`config.mk`:
```
export PLATFORM = asap7
export DESIGN_NAME = cpu_multicycle_flat
export DESIGN_NICKNAME = d
export VERILOG_FILES = /design/src/rtl/cpu_multicycle_if.sv /design/src/rtl/cpu_multicycle.sv /design/src/flat_wrapper.sv
export SDC_FILE = /design/constraint.sdc
export NUM_CORES = 2
export LEC_CHECK = 0
export BUFFER_PORTS_ARGS = -buffer_cell BUFx4_ASAP7_75t_R
export CAP_MARGIN = 30
export CORE_UTILIZATION = 29
export CORNER = BC
export CTS_CLUSTER_SIZE = 30
export DETAILED_ROUTE_END_ITERATION = 10
export GPL_TIMING_DRIVEN = 0
export PLACE_DENSITY = 0.52
export SKIP_CTS_REPAIR_TIMING = 1
export SYNTH_ARGS = -nofsm -noshare
export SYNTH_HDL_FRONTEND = slang
export SYNTH_SLANG_ARGS = --single-unit
```
`constraint.sdc`:
```
# times in ps, capacitances in fF
create_clock -name clk -period 1460 [get_ports clk]
set_clock_uncertainty 15 [all_clocks]
set_input_delay 146 -clock clk [delete_from_list [all_inputs] [get_ports clk]]
set_output_delay 146 -clock clk [all_outputs]
set_load 5 [all_outputs]
```
`src/rtl/cpu_multicycle_if.sv`:
```
// Program-load and observation bundle for cpu_multicycle.
// The master side loads and starts the core; the slave side is the core.
interface cpu_multicycle_if #(
    parameter int DATA_W = 32,
    parameter int PC_W   = 6
);
    logic              prog_we;
    logic [PC_W-1:0]   prog_addr;
    logic [31:0]       prog_data;
    logic              run;
    logic [PC_W-1:0]   pc;
    logic [DATA_W-1:0] alu_result;
    logic              NegativeFlag;
    logic              ZeroFlag;
    logic              halted;

    modport master (
        output prog_we, prog_addr, prog_data, run,
        input  pc, alu_result, NegativeFlag, ZeroFlag, halted
    );

    modport slave (
        input  prog_we, prog_addr, prog_data, run,
        output pc, alu_result, NegativeFlag, ZeroFlag, halted
    );
endinterface

```
`src/rtl/cpu_multicycle.sv`:
```
// Multi-cycle core: FETCH/DECODE/EXEC state machine over a register file,
// ALU, conditional/unconditional jumps, halt and a program-load port.
module cpu_multicycle #(
    parameter int DATA_W   = 32,
    parameter int PM_DEPTH = 64,
    parameter int NREGS    = 8
) (
    input logic             clk,
    input logic             reset,
    cpu_multicycle_if.slave bus
);
    localparam int PC_W  = $clog2(PM_DEPTH);
    localparam int IDX_W = (NREGS > 1) ? $clog2(NREGS) : 1;

    localparam logic [3:0] OP_ADD  = 4'h0;
    localparam logic [3:0] OP_SUB  = 4'h1;
    localparam logic [3:0] OP_AND  = 4'h2;
    localparam logic [3:0] OP_OR   = 4'h3;
    localparam logic [3:0] OP_XOR  = 4'h4;
    localparam logic [3:0] OP_ADDI = 4'h5;
    localparam logic [3:0] OP_LI   = 4'h6;
    localparam logic [3:0] OP_NOP  = 4'h7;
    localparam logic [3:0] OP_HALT = 4'hD;
    localparam logic [3:0] OP_BZ   = 4'hE;
    localparam logic [3:0] OP_JMP  = 4'hF;

    typedef enum logic [2:0] {
        S_IDLE,
        S_FETCH,
        S_DECODE,
        S_EXEC,
        S_HALT
    } state_t;

    state_t state_q, state_d;

    logic [31:0]       pmem [PM_DEPTH];
    logic [DATA_W-1:0] rf   [NREGS];

    logic [PC_W-1:0]   pc_q;
    logic [DATA_W-1:0] alu_q;
    logic              neg_q;
    logic              zero_q;

    logic [3:0]        op_q;
    logic [IDX_W-1:0]  rd_q;
    logic [IDX_W-1:0]  rs_q;
    logic [15:0]       imm_q;
    logic [DATA_W-1:0] op_a;
    logic [DATA_W-1:0] op_b;

    logic signed [15:0] simm;
    logic [DATA_W-1:0]  sext;
    logic [DATA_W-1:0]  res;
    logic               wr_en;
    logic               take;
    logic               stopped;
    logic               load_en;

    assign stopped = (state_q == S_IDLE) || (state_q == S_HALT);
    assign load_en = bus.prog_we && stopped;
    assign simm    = imm_q;
    assign sext    = DATA_W'(simm);

    always_ff @(posedge clk or posedge reset) begin
        if (reset) state_q <= S_IDLE;
        else       state_q <= state_d;
    end

    always_comb begin
        state_d = state_q;
        unique case (state_q)
            S_IDLE, S_HALT: if (bus.run) state_d = S_FETCH;
            S_FETCH:        state_d = S_DECODE;
            S_DECODE:       state_d = S_EXEC;
            S_EXEC:         state_d = (op_q == OP_HALT) ? S_HALT : S_FETCH;
            default:        state_d = S_IDLE;
        endcase
    end

    always_comb begin
        res   = '0;
        wr_en = 1'b0;
        take  = 1'b0;
        unique case (op_q)
            OP_ADD:  begin res = op_a + op_b; wr_en = 1'b1; end
            OP_SUB:  begin res = op_a - op_b; wr_en = 1'b1; end
            OP_AND:  begin res = op_a & op_b; wr_en = 1'b1; end
            OP_OR:   begin res = op_a | op_b; wr_en = 1'b1; end
            OP_XOR:  begin res = op_a ^ op_b; wr_en = 1'b1; end
            OP_ADDI: begin res = op_b + sext; wr_en = 1'b1; end
            OP_LI:   begin res = sext;        wr_en = 1'b1; end
            OP_BZ:   take = zero_q;
            OP_JMP:  take = 1'b1;
            default: ;
        endcase
    end

    // Program memory is deliberately left out of reset.
    always_ff @(posedge clk) begin
        if (load_en) pmem[bus.prog_addr] <= bus.prog_data;
    end

    always_ff @(posedge clk or posedge reset) begin
        if (reset) begin
            pc_q   <= '0;
            alu_q  <= '0;
            neg_q  <= 1'b0;
            zero_q <= 1'b0;
            op_q   <= OP_NOP;
            rd_q   <= '0;
            rs_q   <= '0;
            imm_q  <= '0;
            op_a   <= '0;
            op_b   <= '0;
            for (int i = 0; i < NREGS; i++) rf[i] <= '0;
        end else begin
            unique case (state_q)
                S_IDLE, S_HALT: begin
                    if (bus.run) pc_q <= '0;
                end
                S_FETCH: begin
                    op_q  <= pmem[pc_q][31:28];
                    rd_q  <= pmem[pc_q][24 +: IDX_W];
                    rs_q  <= pmem[pc_q][20 +: IDX_W];
                    imm_q <= pmem[pc_q][15:0];
                end
                S_DECODE: begin
                    op_a <= rf[rd_q];
                    op_b <= rf[rs_q];
                end
                S_EXEC: begin
                    if (wr_en) begin
                        rf[rd_q] <= res;
                        alu_q    <= res;
                        neg_q    <= res[DATA_W-1];
                        zero_q   <= (res == '0);
                    end
                    if (take)                  pc_q <= imm_q[PC_W-1:0];
                    else if (op_q != OP_HALT)  pc_q <= pc_q + PC_W'(1);
                end
                default: ;
            endcase
        end
    end

    assign bus.pc           = pc_q;
    assign bus.alu_result   = alu_q;
    assign bus.NegativeFlag = neg_q;
    assign bus.ZeroFlag     = zero_q;
    assign bus.halted       = (state_q == S_HALT);
endmodule

```
`src/flat_wrapper.sv`:
```
// flat-port wrapper written by rule: the top's interface ports become plain ports
module cpu_multicycle_flat 
#(
    parameter int DATA_W   = 32,
    parameter int PM_DEPTH = 64,
    parameter int NREGS    = 8
)
  (clk, reset, bus_prog_we, bus_prog_addr, bus_prog_data, bus_run, bus_pc, bus_alu_result, bus_NegativeFlag, bus_ZeroFlag, bus_halted);
  cpu_multicycle_if #(.DATA_W(DATA_W), .PC_W(6)) bus_i ();
  input logic clk;
  input logic reset;
  input wire logic [$bits(bus_i.prog_we)-1:0] bus_prog_we;
  input wire logic [$bits(bus_i.prog_addr)-1:0] bus_prog_addr;
  input wire logic [$bits(bus_i.prog_data)-1:0] bus_prog_data;
  input wire logic [$bits(bus_i.run)-1:0] bus_run;
  output wire logic [$bits(bus_i.pc)-1:0] bus_pc;
  output wire logic [$bits(bus_i.alu_result)-1:0] bus_alu_result;
  output wire logic [$bits(bus_i.NegativeFlag)-1:0] bus_NegativeFlag;
  output wire logic [$bits(bus_i.ZeroFlag)-1:0] bus_ZeroFlag;
  output wire logic [$bits(bus_i.halted)-1:0] bus_halted;
  assign bus_i.prog_we = bus_prog_we;
  assign bus_i.prog_addr = bus_prog_addr;
  assign bus_i.prog_data = bus_prog_data;
  assign bus_i.run = bus_run;
  assign bus_pc = bus_i.pc;
  assign bus_alu_result = bus_i.alu_result;
  assign bus_NegativeFlag = bus_i.NegativeFlag;
  assign bus_ZeroFlag = bus_i.ZeroFlag;
  assign bus_halted = bus_i.halted;
  cpu_multicycle #(.DATA_W(DATA_W), .PM_DEPTH(PM_DEPTH), .NREGS(NREGS)) u_core (.clk(clk), .reset(reset), .bus(bus_i));
endmodule
```
# Yosys cells after proc, flatten, opt, wreduce, memory -nomap -nowiden
# Memory sizes are Yosys's and may differ from the RTL's. A register that Yosys moved wholly into a read port is not among the register bits.
# Index checks and enable logic that the tools add are counted.
dict set report word_totals {
  regBits 363
  ramBits 2048
  inputBits 42
  output_inout_bits 41
  elab_cells 76
  n_memories 1
}
dict set report classes {
  addsub 4
  order_cmp 3
  n_eq_ne 16
  muxes 21
  n_bitwise 5
  n_reduce_logical 11
}
# memory depth width rd rd_ports_with_merged_regs write_ports line_no
set mem_list {}
lappend mem_list {u_core.pmem 64 32 1 1 1 cpu_multicycle.sv:37} ;# logic [31:0] pmem [PM_DEPTH];
# operator count
set op_table {}
lappend op_table {{$bwmux W256} 1}
lappend op_table {{$pmux W32 S7} 1}
lappend op_table {{$bmux W32 S3} 2}
lappend op_table {{$mux W32} 5}
lappend op_table {{$demux W32 S3} 1}
lappend op_table {{$add A32 B32 Y32} 2}
lappend op_table {{$and A32 B32 Y32} 1}
lappend op_table {{$logic_not A32 Y1} 1}
lappend op_table {{$or A32 B32 Y32} 1}
lappend op_table {{$sub A32 B32 Y32} 1}
lappend op_table {{$xor A32 B32 Y32} 1}
lappend op_table {{$mux W6} 3}
lappend op_table {{$eq A4 B3 Y1 const B} 3}
lappend op_table {{$eq A4 B4 Y1 const B} 3}
lappend op_table {{$pmux W3 S4} 1}
lappend op_table {{$pmux W6 S2} 1}
lappend op_table {{$eq A4 B2 Y1 const B} 2}
lappend op_table {{$ge A4 B4 Y1 const B} 2}
lappend op_table {{$not A3 Y4} 2}
lappend op_table {{$reduce_or A7 Y1} 1}
lappend op_table {{$add A6 B1 Y6 const B} 1}
lappend op_table {{$eq A3 B2 Y1 const B} 2}
lappend op_table {{$mux W3} 2}
lappend op_table {{$eq A4 B1 Y1 const B} 1}
lappend op_table {{16 further kinds} 19}

# Depth between registers and ports, before layout
dict set report logic_depth {
  word_depth 6
  mapped_depth 16
  mapped_depth_nobuf 14
}

# Worst setup path before layout
# No wires, ideal clock.
dict set report synth_path {
  path_type {reg2reg}
  from {register u_core.op_q[0] (read register of u_core.pmem)}
  to {register u_core.zero_q (netlist: u_core.bus.ZeroFlag)}
  setup_time_ps 14.9
  arrival_time_ps 373.8
  t_required_ps 1430.1
  slack_ps 1056.3
  stages_incl_launch_ff 14
  path_buffers 1
  synth_period_minus_slack_ps 403.7
  cell_sequence {DFFASRHQNx1 INVx2 BUFx3 AND5x1 AOI211x1 OR4x1 OR4x1 OR4x1 OA211x2 OA31x2 XOR2x2 OA21x2 AND5x1 AO32x2}
}
dict set report synth_between {
  elab_chain_cells 4
  word_cells_on_any_way 12
  cone_classes {eq/ne (6); mux (2); reduce/logical (4)}
}
# element line_no
set synth_rtl {}
lappend synth_rtl {{start: declaration} cpu_multicycle.sv:45} ;# logic [3:0] op_q;
lappend synth_rtl {{branches (longest 4 deep; another with $pmux W32 S7)} --}
lappend synth_rtl {{end signal: assignment} cpu_multicycle.sv:137} ;# zero_q <= (res == '0);
lappend synth_rtl {{end: declaration} cpu_multicycle.sv:43} ;# logic zero_q;
# Parallel ways; which one is timed is not known.
# A chain may end at the register's enable or synchronous reset.

# Worst setup path in the final report
dict set report layout_path {
  from {register u_core.pc_q[1] (netlist: u_core.bus.pc[1])}
  to {output bus_pc[1]}
}
# element line_no
set layout_rtl {}
lappend layout_rtl {{start: declaration} cpu_multicycle.sv:40} ;# logic [PC_W-1:0] pc_q;
lappend layout_rtl {{start signal: assignment} cpu_multicycle.sv:139} ;# if (take) pc_q <= imm_q[PC_W-1:0];
lappend layout_rtl {{start signal: assignment} cpu_multicycle.sv:140} ;# else if (op_q != OP_HALT) pc_q <= pc_q + PC_W'(1);
lappend layout_rtl {{end: declaration} flat_wrapper.sv:16} ;# output wire logic [$bits(bus_i.pc)-1:0] bus_pc;
# No word-level cell between the ends.

==> metrics.md <==
| Metric | Value |
|---|---|
| Mapped Area | 0.00157 mm2 |
| WL per Instance | around 4.6 um |
| Min Tclk post-route | slightly below 600 ps |
| Hold path start | u_core.bus.alu_result[0]$_DFFE_PP0P_ |
| H-Tree Level Count | 3 |
| Top FF cell, synth | DFFHQNx1 |
| Critical path capture point type | output pin |
| Post-route DRC | 0 |
| Kind of critical path | flop to output pin |
| FMAX | approximately 1.7 GHz |
| CP startpoint | u_core.bus.pc[1]$_DFFE_PP0P_ |
| YS warnings | 1 |
| # rows | around 270 |
| Number of port buffers | 50 |
| Clock network fraction of total power | approximately half |
| Die width | between 70 and 80 um |
| VDD IR max | 0.00141 V |
| Global-route wire length before repair | ~83 mm |
| Synthesized instance count | around 13000 |
| Vias per std cell | between 9 and 10 |
| Mean Syn Cell Area | 0.124 um2 |
| Arrival @ worst endpoint | approximately 430 ps |
| Hold/Removal Path Class | flop to flop |
| Finished Layout Cells | 14100 |
| Routed wl M4 | 8.19 mm |
| Final wirelength | about 64 mm |
| RePlAce Congestion | 0.665 |
| Critical path startpoint category | flop |
| Comb pwr share | about 2.0% |
| Switching share of total power | approximately 23% |
| Initial Util | between 20% and 30% |
| Drt first pass iters | 6 |
| Tightest Pin Transition | 150 ps |
| Clock Latency Late Sink | 120 ps |
| Worst EP required | about 1300 ps |
| P_int | approximately 0.0032 W |
| Hold slack | 26.8 ps |
| Area grow syn2layout | 7.29% |
| CTS Buffer Depth | 4 |
| Commonest cells after routing, fill and taps aside | 1976 x AO21x1, 1726 x NOR2x1, 1664 x DFFHQNx1 |
| RSZ-0062 raised after global routing | false |
| Unique masters post-synth | 51 |
| Vias in the first global route | between 100k and 150k |
| Die height | approximately 75 um |
| Placed Cells | 13900 |
| Vias | approximately 130k |
| Sw Pwr | about 0.00093 W |
| DRT iter0 DRCs | between 3000 and 4000 |
| Antenna cells | 0 |
| Synth Register Bits | between 2000 and 2500 |
| Max Cap Viol | 0 |
| Pwr/cell area | about 2500 mW/mm2 |
| CTS tree | done |
| Most common cell after layout, fill and taps aside | AO21x1 |
| GRT Total Usage | between 10% and 20% |
| Nets | approximately 13000 |
| Num ports | between 80 and 90 |
| Slew Viols, Final | 0 |
| CORE AREA | ~0.0054 mm2 |
| Grt ovf | 0 |
| Outcome | finished, final reports clean |
| Sequential area share after synthesis | 40.4% |
| Critical R2R Launch | u_core.op_q[1]$_DFFE_PP1P_ |
| CP Max Fanout | 10 |
| Clock transition at path regs | 16 ps |
| Largest net degree at the start of global routing | 60 |
| # setup viols final | 0 |
| Share of cells above drive strength 1 | 26.8% |
| Die Area | ~0.0057 mm2 |
| Num CTS Buffers | approximately 110 |
| Routed wl M3 | just over 30 mm |
| Clk root buf | BUFx16f |
| Num Clock Sinks | 2052 |
| FFs w/ async S/R, synth | a little under a fifth |
| Sequential Power Share | a little under half |
| Leak | ~1200 nW |
| Share of the clock period used by the worst path | slightly above 40% |
| DP HPWL | ~47 mm |
| Slew HR | a little over half |
| M2 WL | 23.6 mm |
| Final hold violations | 0 |
| Post-DRT Antenna Nets | 0 |
## through the flow
stage               total power [W]  utilization [%]  TNS (ps)  setup slack [ps]  cell area [um2]
global route                0.00418             31.3         0               872             1680
CTS                         0.00413             31.3         0               858             1680
global placement            0.00208             30.0      -134             -44.8             1610
floorplan                   0.00206                -         0               297             1580
detailed placement          0.00208             30.1         0               991             1610
finish                      0.00413             31.3         0               871             1680
## sequential cells by signal, summed over array words and instances, names as in the netlist
signal                 count
u_core.pmem             1664
u_core.rf                256
u_core.bus.alu_result     32
u_core.op_a               32
u_core.op_b               32
u_core.imm_q              16
u_core.bus.pc              6
u_core.op_q                4
u_core.rd_q                3
u_core.rs_q                3
u_core.state_q             3
u_core.bus.ZeroFlag        1
## cell type report
type                    instances  area [um2]
multi-input cells            8378         801
clock inverters                44        6.17
tie cells                     388        17.0
well taps                     815        23.8
repair buffers                 58        7.67
inverters                    1029        45.1
fillers                     25300        3690
clock buffers                 166        59.7
plain buffers                1196        87.8
flip-flops and latches       2052         632
## power by group through the flow
stage,combinational (W),sequential [W],clock [W]
finish,0.0000819,0.00193,0.00211
floorplan,0.0000495,0.00201,0
global placement,0.0000769,0.00201,0
global route,0.0000841,0.00193,0.00217
detailed placement,0.0000798,0.00200,0
CTS,0.0000799,0.00194,0.00211
## worst max-delay path, stage by stage, from the launching register on
cell	delay, ps
DFFASRHQNx1	44
INVx1	51
BUFx2	47
BUFx2	43
BUFx2	39
BUFx2	35
BUFx4	31
## metal layers
metal / up-vias / GRT usage, % / share of wire (%)
M1: 42900 / - / -
M5: 92 / 2.65 / 3.2
M7: - / 0.0230 / 0.047
M6: 18 / 0.334 / 0.34
M2: 74700 / 28.7 / 37
M3: 9706 / 25.8 / 47
M4: 996 / 5.30 / 13
## synth_stat cells, types with 9 or more instances
| cell type | count | area (um2) |
|---|---|---|
| AO21x1 | 1976 | 173 |
| NOR2x1 | 1726 | 151 |
| DFFHQNx1 | 1664 | 485 |
| NAND2x1 | 1295 | 113 |
| BUFx2 | 1183 | 86.2 |
| OA211x2 | 1036 | 121 |
| INVx1 | 1026 | 44.9 |
| OR3x1 | 653 | 57.1 |
| OA21x2 | 515 | 52.6 |
| DFFASRHQNx1 | 388 | 147 |
| AND3x1 | 301 | 26.3 |
| AND2x2 | 272 | 23.8 |
| OAI21x1 | 100 | 11.7 |
| XNOR2x2 | 74 | 11.9 |
| OR2x2 | 64 | 5.60 |
| AOI21x1 | 32 | 3.73 |
| MAJx2 | 32 | 4.20 |
| AND4x1 | 27 | 2.76 |
| AO211x2 | 26 | 6.07 |
| AOI211x1 | 25 | 4.37 |
| AO22x1 | 22 | 2.89 |
| OA22x2 | 22 | 3.21 |
| OR4x1 | 22 | 2.25 |
| AND5x1 | 21 | 2.45 |
| OR5x1 | 19 | 2.22 |
| XOR2x2 | 18 | 2.89 |
| NAND3x1 | 13 | 2.08 |
| AO221x1 | 12 | 1.75 |
| OAI22x1 | 12 | 1.75 |
| OA31x2 | 10 | 2.19 |
| OA222x2 | 9 | 1.57 |
## logic make-up after synthesis
group	after synthesis	share of synthesized area [%]
AO/OA/AOI/OAI	3831	25.0
AND/OR/NAND/NOR	4421	24.9
other	1	0.00279
adder cells (fa/ha/maj)	33	0.281
buffers and inverters	2225	8.48
flip-flops	2052	40.4
XOR/XNOR	93	0.953
## worst paths after layout
path | end | slack (ps) | cells past startpoint
setup reg to reg | u_core.rf[94]$_DFFE_PP0P_ | 999 | 13
max in group asynchronous | u_core.bus.alu_result[19]$_DFFE_PP0P_ | 1191 | 6
setup / recovery | bus_pc[1] | 871 | 6
hold reg to reg | u_core.bus.alu_result[0]$_DFFE_PP0P_ | 27 | 1
hold / removal | u_core.bus.alu_result[0]$_DFFE_PP0P_ | 27 | 1
min in group asynchronous | u_core.bus.alu_result[10]$_DFFE_PP0P_ | 28 | 2
Note: power is estimated with default switching activity, not from simulation.
